--- src/rtl/dp_types_pkg.sv ---
// Shared datapath/control types for the multicycle core.
package dp_types_pkg;

   localparam int SEQ_STATE_W = 3;

   typedef enum logic [SEQ_STATE_W-1:0] {
      FETCH  = 3'd0,
      DECODE = 3'd1,
      EXEC   = 3'd2,
      MEM    = 3'd3,
      WB     = 3'd4,
      HALT   = 3'd5
   } seq_state_t;

endpackage

--- src/rtl/llsc_link.sv ---
// LL/SC link register: remembers the last linked address and drops it on a
// successful SC or a matching coherence invalidation.
module llsc_link
   import dp_types_pkg::*;
#(
   parameter int ADDR_W = 32
) (
   input  logic              clk_i,
   input  logic              rst_i,
   input  logic              ll_done_i,
   input  logic              sc_clear_i,
   input  logic [ADDR_W-1:0] daddr_i,
   input  logic              snoop_inv_i,
   input  logic [ADDR_W-1:0] snoop_addr_i,
   output logic              sc_match_o
);

   logic              link_valid_q, link_valid_d;
   logic [ADDR_W-1:0] link_addr_q, link_addr_d;
   logic              snoop_hit_old, snoop_hit_new;

   assign snoop_hit_old = snoop_inv_i && (snoop_addr_i == link_addr_q);
   assign snoop_hit_new = snoop_inv_i && (snoop_addr_i == daddr_i);

   // A snoop on the line being linked in the same cycle means the LL never took.
   always_comb begin
      link_valid_d = link_valid_q;
      link_addr_d  = link_addr_q;
      if (ll_done_i) begin
         link_addr_d  = daddr_i;
         link_valid_d = !snoop_hit_new;
      end else if (sc_clear_i || snoop_hit_old) begin
         link_valid_d = 1'b0;
      end
   end

   always_ff @(posedge clk_i) begin
      if (rst_i) begin
         link_valid_q <= 1'b0;
         link_addr_q  <= '0;
      end else begin
         link_valid_q <= link_valid_d;
         link_addr_q  <= link_addr_d;
      end
   end

   assign sc_match_o = link_valid_q && (link_addr_q == daddr_i);

endmodule

--- src/rtl/multicycle_sequencer.sv ---
// Multicycle control sequencer: steps each instruction FETCH..WB, gates the
// datapath write enables and cache requests, and keeps the performance counters.
//
// state  | meaning
// FETCH  | iREN held until ihit; irWEN pulses on ihit
// DECODE | control word settles, no enables
// EXEC   | ALU cycle; picks HALT / MEM / WB, latches SC pass
// MEM    | dREN or dWEN held until dhit; failed SC skips the request
// WB     | pcWEN, regWEN, sc_success; retires the instruction
// HALT   | sticky until RST, all enables low
module multicycle_sequencer
   import dp_types_pkg::*;
#(
   parameter int ADDR_W = 32,
   parameter int CNT_W  = 32
) (
   input  logic              CLK,
   input  logic              RST,
   input  logic              ihit,
   input  logic              dhit,
   input  logic              dec_halt,
   input  logic              dec_regWEN,
   input  logic              dec_dREN,
   input  logic              dec_dWEN,
   input  logic              dec_datomic,
   input  logic [ADDR_W-1:0] daddr,
   input  logic              snoop_inv,
   input  logic [ADDR_W-1:0] snoop_addr,
   output logic              iREN,
   output logic              irWEN,
   output logic              dREN,
   output logic              dWEN,
   output logic              regWEN,
   output logic              pcWEN,
   output logic              sc_success,
   output logic              halt,
   output logic [CNT_W-1:0]  cycle_cnt,
   output logic [CNT_W-1:0]  instr_cnt
);

   seq_state_t       state_q, state_d;
   logic             sc_pass_q, sc_pass_d;
   logic [CNT_W-1:0] cycle_cnt_q, cycle_cnt_d;
   logic [CNT_W-1:0] instr_cnt_q, instr_cnt_d;
   logic             is_sc, is_ll, store_go;
   logic             sc_match, ll_done, sc_clear;

   assign is_sc    = dec_dWEN && dec_datomic;
   assign is_ll    = dec_dREN && dec_datomic;
   assign store_go = dec_dWEN && !(dec_datomic && !sc_pass_q);

   llsc_link #(.ADDR_W(ADDR_W)) u_link (
      .clk_i        (CLK),
      .rst_i        (RST),
      .ll_done_i    (ll_done),
      .sc_clear_i   (sc_clear),
      .daddr_i      (daddr),
      .snoop_inv_i  (snoop_inv),
      .snoop_addr_i (snoop_addr),
      .sc_match_o   (sc_match)
   );

   always_comb begin
      state_d    = state_q;
      sc_pass_d  = sc_pass_q;
      iREN       = 1'b0;
      irWEN      = 1'b0;
      dREN       = 1'b0;
      dWEN       = 1'b0;
      regWEN     = 1'b0;
      pcWEN      = 1'b0;
      sc_success = 1'b0;
      halt       = 1'b0;
      ll_done    = 1'b0;
      sc_clear   = 1'b0;
      case (state_q)
         FETCH: begin
            iREN = 1'b1;
            if (ihit) begin
               irWEN   = 1'b1;
               state_d = DECODE;
            end
         end
         DECODE: state_d = EXEC;
         EXEC: begin
            sc_pass_d = is_sc && sc_match;
            if (dec_halt)                  state_d = HALT;
            else if (dec_dREN || dec_dWEN) state_d = MEM;
            else                           state_d = WB;
         end
         MEM: begin
            // Loads win if the control word ever asserts both requests.
            if (dec_dREN) begin
               dREN = 1'b1;
               if (dhit) begin
                  ll_done = is_ll;
                  state_d = WB;
               end
            end else if (store_go) begin
               dWEN = 1'b1;
               if (dhit) state_d = WB;
            end else begin
               state_d = WB;
            end
         end
         WB: begin
            pcWEN      = 1'b1;
            regWEN     = dec_regWEN;
            sc_success = is_sc && sc_pass_q;
            sc_clear   = is_sc && sc_pass_q;
            state_d    = FETCH;
         end
         HALT:    halt = 1'b1;
         default: state_d = FETCH;
      endcase
   end

   always_comb begin
      cycle_cnt_d = cycle_cnt_q;
      instr_cnt_d = instr_cnt_q;
      if (state_q != HALT) cycle_cnt_d = cycle_cnt_q + CNT_W'(1);
      if (state_q == WB)   instr_cnt_d = instr_cnt_q + CNT_W'(1);
   end

   always_ff @(posedge CLK) begin
      if (RST) begin
         state_q     <= FETCH;
         sc_pass_q   <= 1'b0;
         cycle_cnt_q <= '0;
         instr_cnt_q <= '0;
      end else begin
         state_q     <= state_d;
         sc_pass_q   <= sc_pass_d;
         cycle_cnt_q <= cycle_cnt_d;
         instr_cnt_q <= instr_cnt_d;
      end
   end

   assign cycle_cnt = cycle_cnt_q;
   assign instr_cnt = instr_cnt_q;

endmodule

--- config.mk ---
export PLATFORM = ihp-sg13g2
export DESIGN_NAME = multicycle_sequencer
export DESIGN_NICKNAME = d
export VERILOG_FILES = /design/src/rtl/dp_types_pkg.sv /design/src/rtl/llsc_link.sv /design/src/rtl/multicycle_sequencer.sv
export SDC_FILE = /design/constraint.sdc
export NUM_CORES = 1
export LEC_CHECK = 0
export BUFFER_PORTS_ARGS = -buffer_cell sg13g2_buf_4
export CAP_MARGIN = 20
export CORE_ASPECT_RATIO = 1.75
export CORE_MARGIN = 24
export CORE_UTILIZATION = 50
export CTS_CLUSTER_DIAMETER = 60
export CTS_CLUSTER_SIZE = 5
export DETAILED_ROUTE_END_ITERATION = 7
export GPL_TIMING_DRIVEN = 0
export PLACE_DENSITY = 0.78
export SKIP_LAST_GASP = 1
export SLEW_MARGIN = 20
export SYNTH_ARGS = -nofsm -noshare
export SYNTH_HDL_FRONTEND = slang
export SYNTH_SLANG_ARGS = --single-unit
--- constraint.sdc ---
create_clock -name CLK -period 1.5 [get_ports CLK]
set_clock_uncertainty 0.2 [all_clocks]
set_input_delay 0.075 -clock CLK [delete_from_list [all_inputs] [get_ports CLK]]
set_output_delay 0.075 -clock CLK [all_outputs]
set_load 0.05 [all_outputs]
==> results.md, run 1 <==
* Status: finished, violations left
* Failing checks: max-fanout violations, negative setup slack
* Std-Cell Rows at 51
* Starting Density at 50.8%
* Clock transition at path regs at 0.03 ns
* Initial DRT Pass Iterations at 5
* Mapped Area at 0.0109 sq mm
* Avg Cell Area, Syn at 16.4 sq um
* All-Layer GR Usage at 9.64%
* CTS max path bufs at 2
* Critical path's largest stage delay at 0.38 ns
* CP max stage cell: dlygate4sd3_1
* Register Area at 0.00499 sq mm
* Top-count cell post-synth: xor2_1
* Register bit total from synthesis at 101
* DRC at 0
* Synth Warn # at 1
* TritonCTS clock tree: built
* Final critical path time including I/O delays and setup at 1.52 ns
* Worst slew margin relative to its limit at 86.5%
* Cells after synthesis at 669
* Min Hold Slack at 0.0410 ns
* Dpl cells at 938
* Cell Count, Final, Fillers Out at 1047
* Total Routed Length at 28.0 mm
* Worst slew pin tran at 0.339 ns
* Crit path required time at 1.48 ns
* TNS Setup at -0.0442 ns
* Max-Cap Viols at 0
* Synth Flop Type: dfrbpq_1
* Final ANT Viol Nets at 0
* CP cell instances: dlygate4sd3_1 > buf_4 > xor2_1 > nor4_1 > nand4_1 > nor3_1 > nor4_1
* H-Tree Depth at 4
* Hold Fails Final Rpt at 0
* IO Pins at 146
* CP dominant cell by count: nor4_1
* Worst Setup End Kind: register
* Vias per cell at 5.63
* Grt total ovfl at 0
* Initial antenna violation count at 0
* Dominant cell type by area after synthesis: dfrbpq_1
* Worst-Skew Late Latency at 0.30 ns
* Fraction of post-synthesis cell area in the top cell type by area at 45.2%
* Detailed Place HPWL at 21.8 mm
* Sequential area share after synthesis at 45.2%
* Static Leak at 475 nW
* First-pass GRT wire length at 41.5 mm
* Final Power at 6.73 mW
* Tap cells at 0
* Initial DRC count at 342
* F_max at 658 MHz
* Area Overhead vs Synth at 47.1%
* Layout filler cell count at 918
* Routed len/inst at 26.7 um
* RSZ-0062 raised after global routing: yes
* Final core occ at 74.7%
* Setup Crit Path Kind: in2reg
* Nets at 1108
* Critical Path Fanout Max at 3
* Total CTS buffers at 17
* Die area at 0.0390 sq mm
* CORE AREA at 0.0216 sq mm
* Post-synth top cells: xor2_1, dfrbpq_1, nand2_1
* Worst vdd ir at 15.9 mV
* Clk sinks at 101
* Data arrival, critical path at 1.50 ns
* Share of cells above drive strength 1 at 23.2%
* Root buffer cell: buf_8
* Hold Path Class: in2reg
* Setup ws final at -0.0195 ns
* Largest net degree at the start of global routing at 17
* Yosys cell types at 34
* CP startpoint kind: primary input
* Final Max Slew Viols at 0
* Number of global-route vias before repair at 5700
* Final period utilization at 101%
* Vias at 5896
* # diodes at 0
* Multi-input gate area at 0.00557 sq mm
* Port bufs at 144
* Die W at 160 um
* Pins over their fanout limit at 1
* Pwr Density at 418 mW/mm^2
* Die Y at 244 um
* Gpl congestion at 0.587
* Ranking of synthesized cells by area: dfrbpq_1, xor2_1, nand2_1
* # setup viols final at 3
worst max-delay path: cells and delay by family:
kind | cells | cell delay (ns)
xor+xnor | 1 | 0.12
simple gates | 4 | 0.83
buf+inv | 2 | 0.48
logic make-up (layout without fill, tap and decap cells):
logic type / count (synthesis) / count (layout) / share of synthesized area (%)
buffers and inverters: 56 / 334 / 4.66
other: 1 / 101 / 0.0663
DFF: 101 / 101 / 45.2
muxes: 1 / 1 / 0.166
and+or+nand+nor: 286 / 286 / 24.3
AOI/OAI and AO/OA: 87 / 87 / 7.41
xor gates and xnor gates: 137 / 137 / 18.2
placed cells by master (no fill, tap or decap), types with 8 or more instances in the layout:
cell type	instances
buf_4	147
buf_8	10
nor2_1	50
tiehi	101
inv_1	27
xor2_1	121
buf_2	16
dfrbpq_2	25
nand4_1	29
nand2_1	80
buf_16	20
dfrbpq_1	76
nor4_1	23
buf_1	67
or3_1	17
and2_1	9
o21ai_1	23
nand3_1	29
xnor2_1	16
a21oi_1	53
and4_1	8
nor3_1	9
dlygate4sd3_1	46
sequential cells by signal, indices dropped and copies added (netlist names):
register,flops
instr_cnt,32
cycle_cnt,32
sc_pass_q,1
state_q,3
u_link.link_valid_q,1
u_link.link_addr_q,32
layer usage:
layer   global-route usage, %  vias to the layer above  routed length, um
Metal2                   26.2                     2712              15000
Metal1                      -                     3011                  -
Metal3                   13.5                      173              11500
Metal4                  0.552                        0               1440
Metal5                      0                        -                  0
through the flow:
step | worst slack (ns) | cell area (sq um)
floorplan | -0.0238 | 11700
global placement | -0.0380 | 13800
detailed placement | -0.272 | 14000
CTS | -0.00669 | 15800
global route | -0.0850 | 16100
finish | -0.0195 | 16100
repair_timing:
action | CTS | global route
pin swaps | 19 | 26
setup buffers | 20 | 22
endpoints found under the setup margin | 70 | 69
endpoints found under the hold margin | 43 | 0
resized for setup | 29 | 24
hold buffers | 46 | 0
final cells by class:
type	count	area share [%]
multi-input cells	511	34.6
flip-flops and latches	101	31.0
repair buffers	256	22.0
clock buffers	21	4.83
tie cells	101	4.55
plain buffers	29	2.08
inverters	17	0.586
clock inverters	11	0.372
path summary, 6_finish.rpt:
kind	cells past startpoint	slack, ns	to	start
setup / recovery	7	-0.02	u_link.link_valid_q	daddr[22]
hold / removal	6	0.04	u_link.link_valid_q	snoop_addr[8]
setup reg to reg	8	-0.02	instr_cnt[30]	instr_cnt[17]
hold reg to reg	2	0.13	sc_pass_q	sc_pass_q
power breakdown:
group          internal [mW]  switching, mW
Clock                   1.65          0.838
Combinational          0.283          0.281
Sequential              3.67        0.00903
(Power assumes the default switching activity.)
==> run 2, diff against run 1 <==
- SYNTH_HIERARCHICAL: not set -> 1
==> run 2 against run 1 <==
  * Area after synthesis decreased by 1.3%
  * Critical endpoint is now sc_pass_q
  * Sequential cell count unchanged
  * Maximum frequency decreased by 1.3%
  * Critical path type unchanged
  * First-iteration DRC count increased by 29%
  * Routed wire length increased by 10%
  * Sequential share of layout area decreased by 0.65 points
  * Total power about the same
  * Hold slack got worse by 0.021 ns
  * The flow still finishes with violations (max-fanout violations, negative setup slack)
  * Clock-buffer cell count unchanged
==> results.md, run 2 <==
* Commonest non-fill, non-tap cell in the layout: buf_4 (unchanged)
* Die area at 0.0386 sq mm (was 0.0390 sq mm)
* TritonCTS clock tree: built (unchanged)
* Register Area at 0.00502 sq mm (was 0.00499 sq mm)
* Detailed Place HPWL at 22.8 mm (was 21.8 mm)
* Reg2reg path depth at 6 (was 8)
* Final critical path time including I/O delays and setup at 1.54 ns (was 1.52 ns)
* Dominant cell type by area after synthesis: dfrbpq_1 (unchanged)
* Final Max Slew Viols at 0 (unchanged)
* CP cell instances: dlygate4sd3_1 > buf_4 > xor2_1 > nor4_1 > nand4_1 > nor4_2 > nand4_1 > a21oi_1 (was dlygate4sd3_1 > buf_4 > xor2_1 > nor4_1 > nand4_1 > nor3_1 > nor4_1)
* Sequential area share after synthesis at 45.8% (was 45.2%)
* Max-Cap Viols at 0 (unchanged)
* Grt total ovfl at 0 (unchanged)
* Layout filler cell count at 766 (was 918)
* CP dominant cell by count: nand4_1 (was nor4_1)
* Root buffer cell: buf_8 (unchanged)
* Clock transition at path regs at 0.03 ns (about the same)
* Pins over their fanout limit at 1 (unchanged)
* Pwr Density at 407 mW/mm^2 (was 418 mW/mm^2)
* Placed Area at 0.0138 sq mm (was 0.0140 sq mm)
* Vias at 6259 (was 5896)
* Delay-heaviest family, CP: simple AND/OR/NAND/NOR gates (unchanged)
* Status: finished, violations left (unchanged)
* First-pass GRT wire length at 44.7 mm (was 41.5 mm)
* CP bufs+invs at 2 (unchanged)
* Clk sinks at 101 (unchanged)
* Std-Cell Rows at 50 (was 51)
* Starting Density at 51.5% (was 50.8%)
* Hold Fails Final Rpt at 0 (unchanged)
* Area Overhead vs Synth at 53.2% (was 47.1%)
* Initial antenna violation count at 0 (unchanged)
* Worst Hold Path EP: sc_pass_q (was u_link.link_valid_q)
* Final ANT Viol Nets at 0 (unchanged)
* Synth Warn # at 4 (was 1)
* CTS max path bufs at 2 (unchanged)
* Crit path required time at 1.47 ns (was 1.48 ns)
* Fin area at 0.0166 sq mm (was 0.0161 sq mm)
* Avg Cell Area, Syn at 16.4 sq um (about the same)
* Gpl congestion at 0.628 (was 0.587)
* H-Tree Depth at 4 (unchanged)
* Post-synth top cells: dfrbpq_1, xnor2_1, xor2_1 (was xor2_1, dfrbpq_1, nand2_1)
* Worst slew pin tran at 0.265 ns (was 0.339 ns)
* Initial DRT Pass Iterations at 5 (unchanged)
* Fraction of post-synthesis cell area in the top cell type by area at 45.8% (was 45.2%)
* Final period utilization at 103% (was 101%)
* F_max at 650 MHz (was 658 MHz)
* Failing checks: max-fanout violations, negative setup slack (unchanged)
* Share of cells above drive strength 1 at 24.8% (was 23.2%)
* Worst vdd ir at 5.05 mV (was 15.9 mV)
* CORE AREA at 0.0210 sq mm (was 0.0216 sq mm)
* Worst slew margin relative to its limit at 89.4% (was 86.5%)
* Synth Flop Type: dfrbpq_1 (unchanged)
* Worst R2R Start: u_link/link_addr_q[11] (was instr_cnt[17])
* TNS Setup at -0.0410 ns (was -0.0442 ns)
* # diodes at 0 (unchanged)
* Die Y at 242 um (was 244 um)
* Worst-Skew Late Latency at 0.30 ns (about the same)
* Number of global-route vias before repair at 5975 (was 5700)
* Final Power at 6.73 mW (about the same)
* Port bufs at 144 (unchanged)
* Initial DRC count at 440 (was 342)
* Routed len/inst at 28.7 um (was 26.7 um)
* Yosys cell types at 31 (was 34)
* Min-Delay Startpoint: daddr[21] (was snoop_addr[8])
* Total Routed Length at 30.9 mm (was 28.0 mm)
* Critical path's largest stage delay at 0.38 ns (about the same)
* Data arrival, critical path at 1.51 ns (was 1.50 ns)
* Critical Path Fanout Max at 3 (unchanged)
* Worst Setup End Kind: register (unchanged)
* Most frequent cells in the layout: buf_4, tiehi, buf_1 (was buf_4, xor2_1, tiehi)
* Top-count cell post-synth: dfrbpq_1 (was xor2_1)
* Total CTS buffers at 17 (unchanged)
* IO Pins at 146 (unchanged)
* RR Endpoint: sc_pass_q (was instr_cnt[30])
* Register bit total from synthesis at 101 (unchanged)
* CP max stage cell: dlygate4sd3_1 (unchanged)
* # setup viols final at 2 (was 3)
* Setup ws final at -0.0391 ns (was -0.0195 ns)
* Die W at 159 um (was 160 um)
* Cells after synthesis at 660 (was 669)
* Hold Path Class: in2reg (unchanged)
* Tap cells at 0 (unchanged)
* CP startpoint kind: primary input (unchanged)
* Multi-input gate area at 0.00562 sq mm (was 0.00557 sq mm)
* Ranking of synthesized cells by area: dfrbpq_1, xnor2_1, xor2_1 (was dfrbpq_1, xor2_1, nand2_1)
* RSZ-0062 raised after global routing: yes (unchanged)
* Largest net degree at the start of global routing at 17 (unchanged)
* Nets at 1137 (was 1108)
* Final core occ at 79.0% (was 74.7%)
* Mapped Area at 0.0108 sq mm (was 0.0109 sq mm)
* WHS Path Cells at 7 (was 6)
* Flop2flop setup slack at -0.04 ns (was -0.02 ns)
* Static Leak at 437 nW (was 475 nW)
* DRC at 0 (unchanged)
* Vias per cell at 5.82 (was 5.63)
* Setup Crit Path Kind: in2reg (unchanged)
* All-Layer GR Usage at 10.5% (was 9.64%)
run 2: cell types whose count changed after synthesis, moves of 9 or more:
cell / before / now
a21oi_1: 58 / 42
nand2_1: 80 / 48
or3_1: 17 / 4
nor4_1: 26 / 17
nor2_1: 53 / 70
xnor2_1: 16 / 74
nand4_1: 29 / 45
nand2b_1: 2 / 38
xor2_1: 121 / 74
and2_1: 10 / 19
o21ai_1: 23 / 14
run 2: how the worst max path moves through the flow:
stage                                to  cells past startpoint  slack, ns          start
global route        u_link/link_valid_q                     10      -0.11     state_q[2]
finish                        sc_pass_q                      8      -0.04      daddr[11]
detailed placement  u_link/link_valid_q                     12      -0.54     state_q[0]
global placement          instr_cnt[31]                      6      -0.21     state_q[0]
CTS                       cycle_cnt[29]                      8      -0.04  cycle_cnt[10]
floorplan                 cycle_cnt[31]                      6      -0.12   cycle_cnt[8]
run 2: layout make-up:
class	instances	share of cell area, %
clock buffer	21	4.70
clock inverter	11	0.362
tie	101	4.43
buffer	22	1.75
timing repair buffer	293	23.8
sequential	101	30.3
multi-input combinational	508	33.9
inverter	19	0.636
run 2: timing repair:
| item | 4_1_cts | 5_1_grt |
|---|---|---|
| cloned | 0 | 0 |
| setup buffers | 32 | 44 |
| endpoints found under the hold margin | 42 | 0 |
| pin swaps | 24 | 45 |
| hold buffers | 52 | 0 |
| gates resized for setup | 52 | 46 |
| setup endpoints to repair | 86 | 82 |
run 2: kinds of logic after synthesis:
group                     synth area share (%)
other                                    0.134
buffers and inverters                     3.36
AOI/OAI and AO/OA                         5.14
muxes                                    0.168
DFF                                       45.8
xor gates and xnor gates                  19.9
and+or+nand+nor                           25.5
run 2: metal layers:
metal   GRT usage, %  vias to the layer above  wire length (um)  part of all wire (%)
Metal1             -                     3041                 -                     -
Metal2          28.3                     2910             16200                    52
Metal3          13.7                      306             11800                    38
Metal4          1.92                        2              2840                   9.2
Metal5             0                        -                 1                0.0032
run 2: where the power goes:
part	switching [mW]	internal, mW	total, mW
logic	0.283	0.291	0.574
clock network	0.825	1.65	2.47
registers	0.0133	3.67	3.69
total	1.12	5.61	6.73
run 2: worst reg2reg max path, stage by stage, from the launching register on:
cell and delay (ns):
dfrbpq_1 0.22, xor2_1 0.16, nor4_1 0.20, nand4_1 0.22, nor4_2 0.18, nand4_1 0.13, a21oi_1 0.09
run 2: metrics by stage:
step / instances / hold slack, ns / setup slack, ns
3_3_place_gp: 903 / 0.0674 / -0.213
6_report: 1076 / 0.0196 / -0.0391
5_1_grt: 1076 / 0.0102 / -0.105
2_1_floorplan: 759 / -0.0208 / -0.122
4_1_cts: 1036 / 0.00116 / -0.0394
3_5_place_dp: 925 / 0.0698 / -0.541
==> run 3, diff against run 2 <==
- MAX_ROUTING_LAYER: not set -> Metal4
- REMOVE_ABC_BUFFERS: not set -> 1
==> run 3 against run 2 <==
  * The run still ends with max-fanout violations, negative setup slack unresolved
  * Non-clock buffer count down 7
  * Clock power barely moved
  * Via count decreased by 4.3%
  * Register-to-register slack improved by 0.06 ns
  * Cell count shrank 1.0%
  * Critical path type unchanged
  * Largest cell class unchanged
  * Largest power group unchanged
==> results.md, run 3 (same netlist as run 2, synthesis figures left out) <==
* Clk sinks at 101 (unchanged)
* Worst Hold Path EP: u_link/link_valid_q (was sc_pass_q)
* Critical path's largest stage delay at 0.37 ns (was 0.38 ns)
* Starting Density at 51.5% (unchanged)
* Final period utilization at 101% (was 103%)
* Die area at 0.0386 sq mm (unchanged)
* Initial antenna violation count at 0 (unchanged)
* Area Overhead vs Synth at 50.6% (was 53.2%)
* Worst slew pin tran at 0.279 ns (was 0.265 ns)
* IO Pins at 146 (unchanged)
* Gpl congestion at 0.752 (was 0.628)
* Clock transition at path regs at 0.03 ns (about the same)
* RR Endpoint: sc_pass_q (unchanged)
* CP dominant cell by count: nand4_1 (unchanged)
* CP startpoint kind: primary input (unchanged)
* Initial DRC count at 438 (was 440)
* Largest net degree at the start of global routing at 17 (unchanged)
* All-Layer GR Usage at 13.6% (was 10.5%)
* Number of global-route vias before repair at 5930 (was 5975)
* CTS max path bufs at 2 (unchanged)
* CP bufs+invs at 2 (unchanged)
* Pwr Density at 411 mW/mm^2 (was 407 mW/mm^2)
* WHS Path Cells at 7 (unchanged)
* Root buffer cell: buf_8 (unchanged)
* H-Tree Depth at 4 (unchanged)
* Worst Setup End Kind: register (unchanged)
* Share of cells above drive strength 1 at 23.3% (was 24.8%)
* F_max at 658 MHz (was 650 MHz)
* Std-Cell Rows at 50 (unchanged)
* Flop2flop setup slack at 0.02 ns (was -0.04 ns)
* First-pass GRT wire length at 42.6 mm (was 44.7 mm)
* Detailed Place HPWL at 20.7 mm (was 22.8 mm)
* CORE AREA at 0.0210 sq mm (unchanged)
* TritonCTS clock tree: built (unchanged)
* Min Hold Slack at 0.0131 ns (was 0.0196 ns)
* Static Leak at 431 nW (was 437 nW)
* # diodes at 0 (unchanged)
* Routed len/inst at 27.2 um (was 28.7 um)
* Worst-Skew Late Latency at 0.29 ns (was 0.30 ns)
* Min-Delay Startpoint: snoop_addr[15] (was daddr[21])
* Reg2reg path depth at 6 (unchanged)
* Delay-heaviest family, CP: simple AND/OR/NAND/NOR gates (unchanged)
* Commonest non-fill, non-tap cell in the layout: buf_4 (unchanged)
* Dpl cells at 911 (was 925)
* Initial DRT Pass Iterations at 5 (unchanged)
* Final critical path time including I/O delays and setup at 1.52 ns (was 1.54 ns)
* Crit path required time at 1.47 ns (about the same)
* Most frequent cells in the layout: buf_4, tiehi, buf_1 (unchanged)
* Worst slew margin relative to its limit at 88.9% (was 89.4%)
* Max-Cap Viols at 0 (unchanged)
* Final ANT Viol Nets at 0 (unchanged)
* Data arrival, critical path at 1.49 ns (was 1.51 ns)
* Hold Fails Final Rpt at 0 (unchanged)
* Total CTS buffers at 17 (unchanged)
* Final Max Slew Viols at 0 (unchanged)
* CP max stage cell: dlygate4sd3_1 (unchanged)
* Hold Path Class: in2reg (unchanged)
* Port bufs at 145 (was 144)
* Status: finished, violations left (unchanged)
* Setup Crit Path Kind: in2reg (unchanged)
* CP cell instances: dlygate4sd3_1 > buf_4 > xnor2_1 > nand4_1 > nor4_1 > nand4_1 > nor4_2 > o21ai_1 (was dlygate4sd3_1 > buf_4 > xor2_1 > nor4_1 > nand4_1 > nor4_2 > nand4_1 > a21oi_1)
* Critical Path Fanout Max at 4 (was 3)
* Die W at 159 um (unchanged)
* Failing checks: max-fanout violations, negative setup slack (unchanged)
* Grt total ovfl at 0 (unchanged)
* Die Y at 242 um (unchanged)
* Tap cells at 0 (unchanged)
* RSZ-0062 raised after global routing: yes (unchanged)
* Cell Count, Final, Fillers Out at 1065 (was 1076)
* Worst vdd ir at 9.30 mV (was 5.05 mV)
* Nets at 1130 (was 1137)
* Setup ws final at -0.0202 ns (was -0.0391 ns)
* DRC at 0 (unchanged)
* Vias per cell at 5.62 (was 5.82)
* Pins over their fanout limit at 1 (unchanged)
* # setup viols final at 1 (was 2)
* Worst R2R Start: u_link/link_addr_q[24] (was u_link/link_addr_q[11])
* Vias at 5989 (was 6259)
* Number of cells on the critical path at 8 (unchanged)
* Total Routed Length at 29.0 mm (was 30.9 mm)
## run 3: final cells by class
| cell class | instances | area, sq um |
|---|---|---|
| multi-input cells | 508 | 5600 |
| flip-flops and latches | 101 | 5000 |
| fillers | 845 | 4690 |
| repair buffers | 308 | 4020 |
| clock buffers | 17 | 749 |
| tie cells | 101 | 733 |
| inverters | 19 | 105 |
| clock inverters | 11 | 59.9 |
## run 3: worst max-delay path by stage
stage | start | to | slack (ns)
5_1_grt | daddr[21] | u_link/link_valid_q | -0.13
2_1_floorplan | state_q[2] | u_link/link_valid_q | -0.42
6_report | daddr[21] | u_link/link_valid_q | -0.02
4_1_cts | state_q[0] | u_link/link_addr_q[18] | 0.002
3_5_place_dp | state_q[0] | u_link/link_addr_q[16] | -0.37
3_3_place_gp | state_q[2] | u_link/link_valid_q | -0.64
## run 3: metal layers
| metal | vias to the layer above | track usage (%) | wire length, um |
|---|---|---|---|
| Metal4 | 0 | 0.646 | 1580 |
| Metal1 | 3015 | - | - |
| Metal5 | - | - | 0 |
| Metal2 | 2767 | 27.0 | 16200 |
| Metal3 | 207 | 13.3 | 11200 |
## run 3: what timing repair did
action                                 4_1_cts  5_1_grt
pin swaps                                   10       34
hold buffers                                60        0
setup buffers                               19       51
endpoints found under the hold margin       39        0
setup endpoints to repair                   70       54
gates resized for setup                     46       39
## run 3: power by group
group,internal (mW),switching (mW)
Combinational,0.294,0.275
Clock,1.62,0.824
Sequential,3.67,0.0120
Total,5.58,1.11
## run 3: per-stage QoR
| step | worst slack, ns | TNS (ns) | total power [mW] | utilization [%] | cell area [sq um] |
|---|---|---|---|---|---|
| 2_1_floorplan | -0.417 | -13.75 | 3.89 | - | 11300 |
| 3_3_place_gp | -0.639 | -21.40 | 4.11 | 63.8 | 13400 |
| 3_5_place_dp | -0.366 | -11.61 | 4.13 | 65.1 | 13600 |
| 4_1_cts | 0.00184 | 0 | 6.70 | 75.0 | 15700 |
| 5_1_grt | -0.132 | -0.613 | 6.88 | 77.6 | 16300 |
| 6_report | -0.0202 | -0.0202 | 6.69 | 77.6 | 16300 |
## run 3: worst register-to-register path, stage delays in order (launching register included)
cell and delay (ns):
dfrbpq_1 0.21, xor2_1 0.14, nor4_2 0.20, nand4_1 0.23
nor4_2 0.17, nand4_1 0.12, a21oi_1 0.09
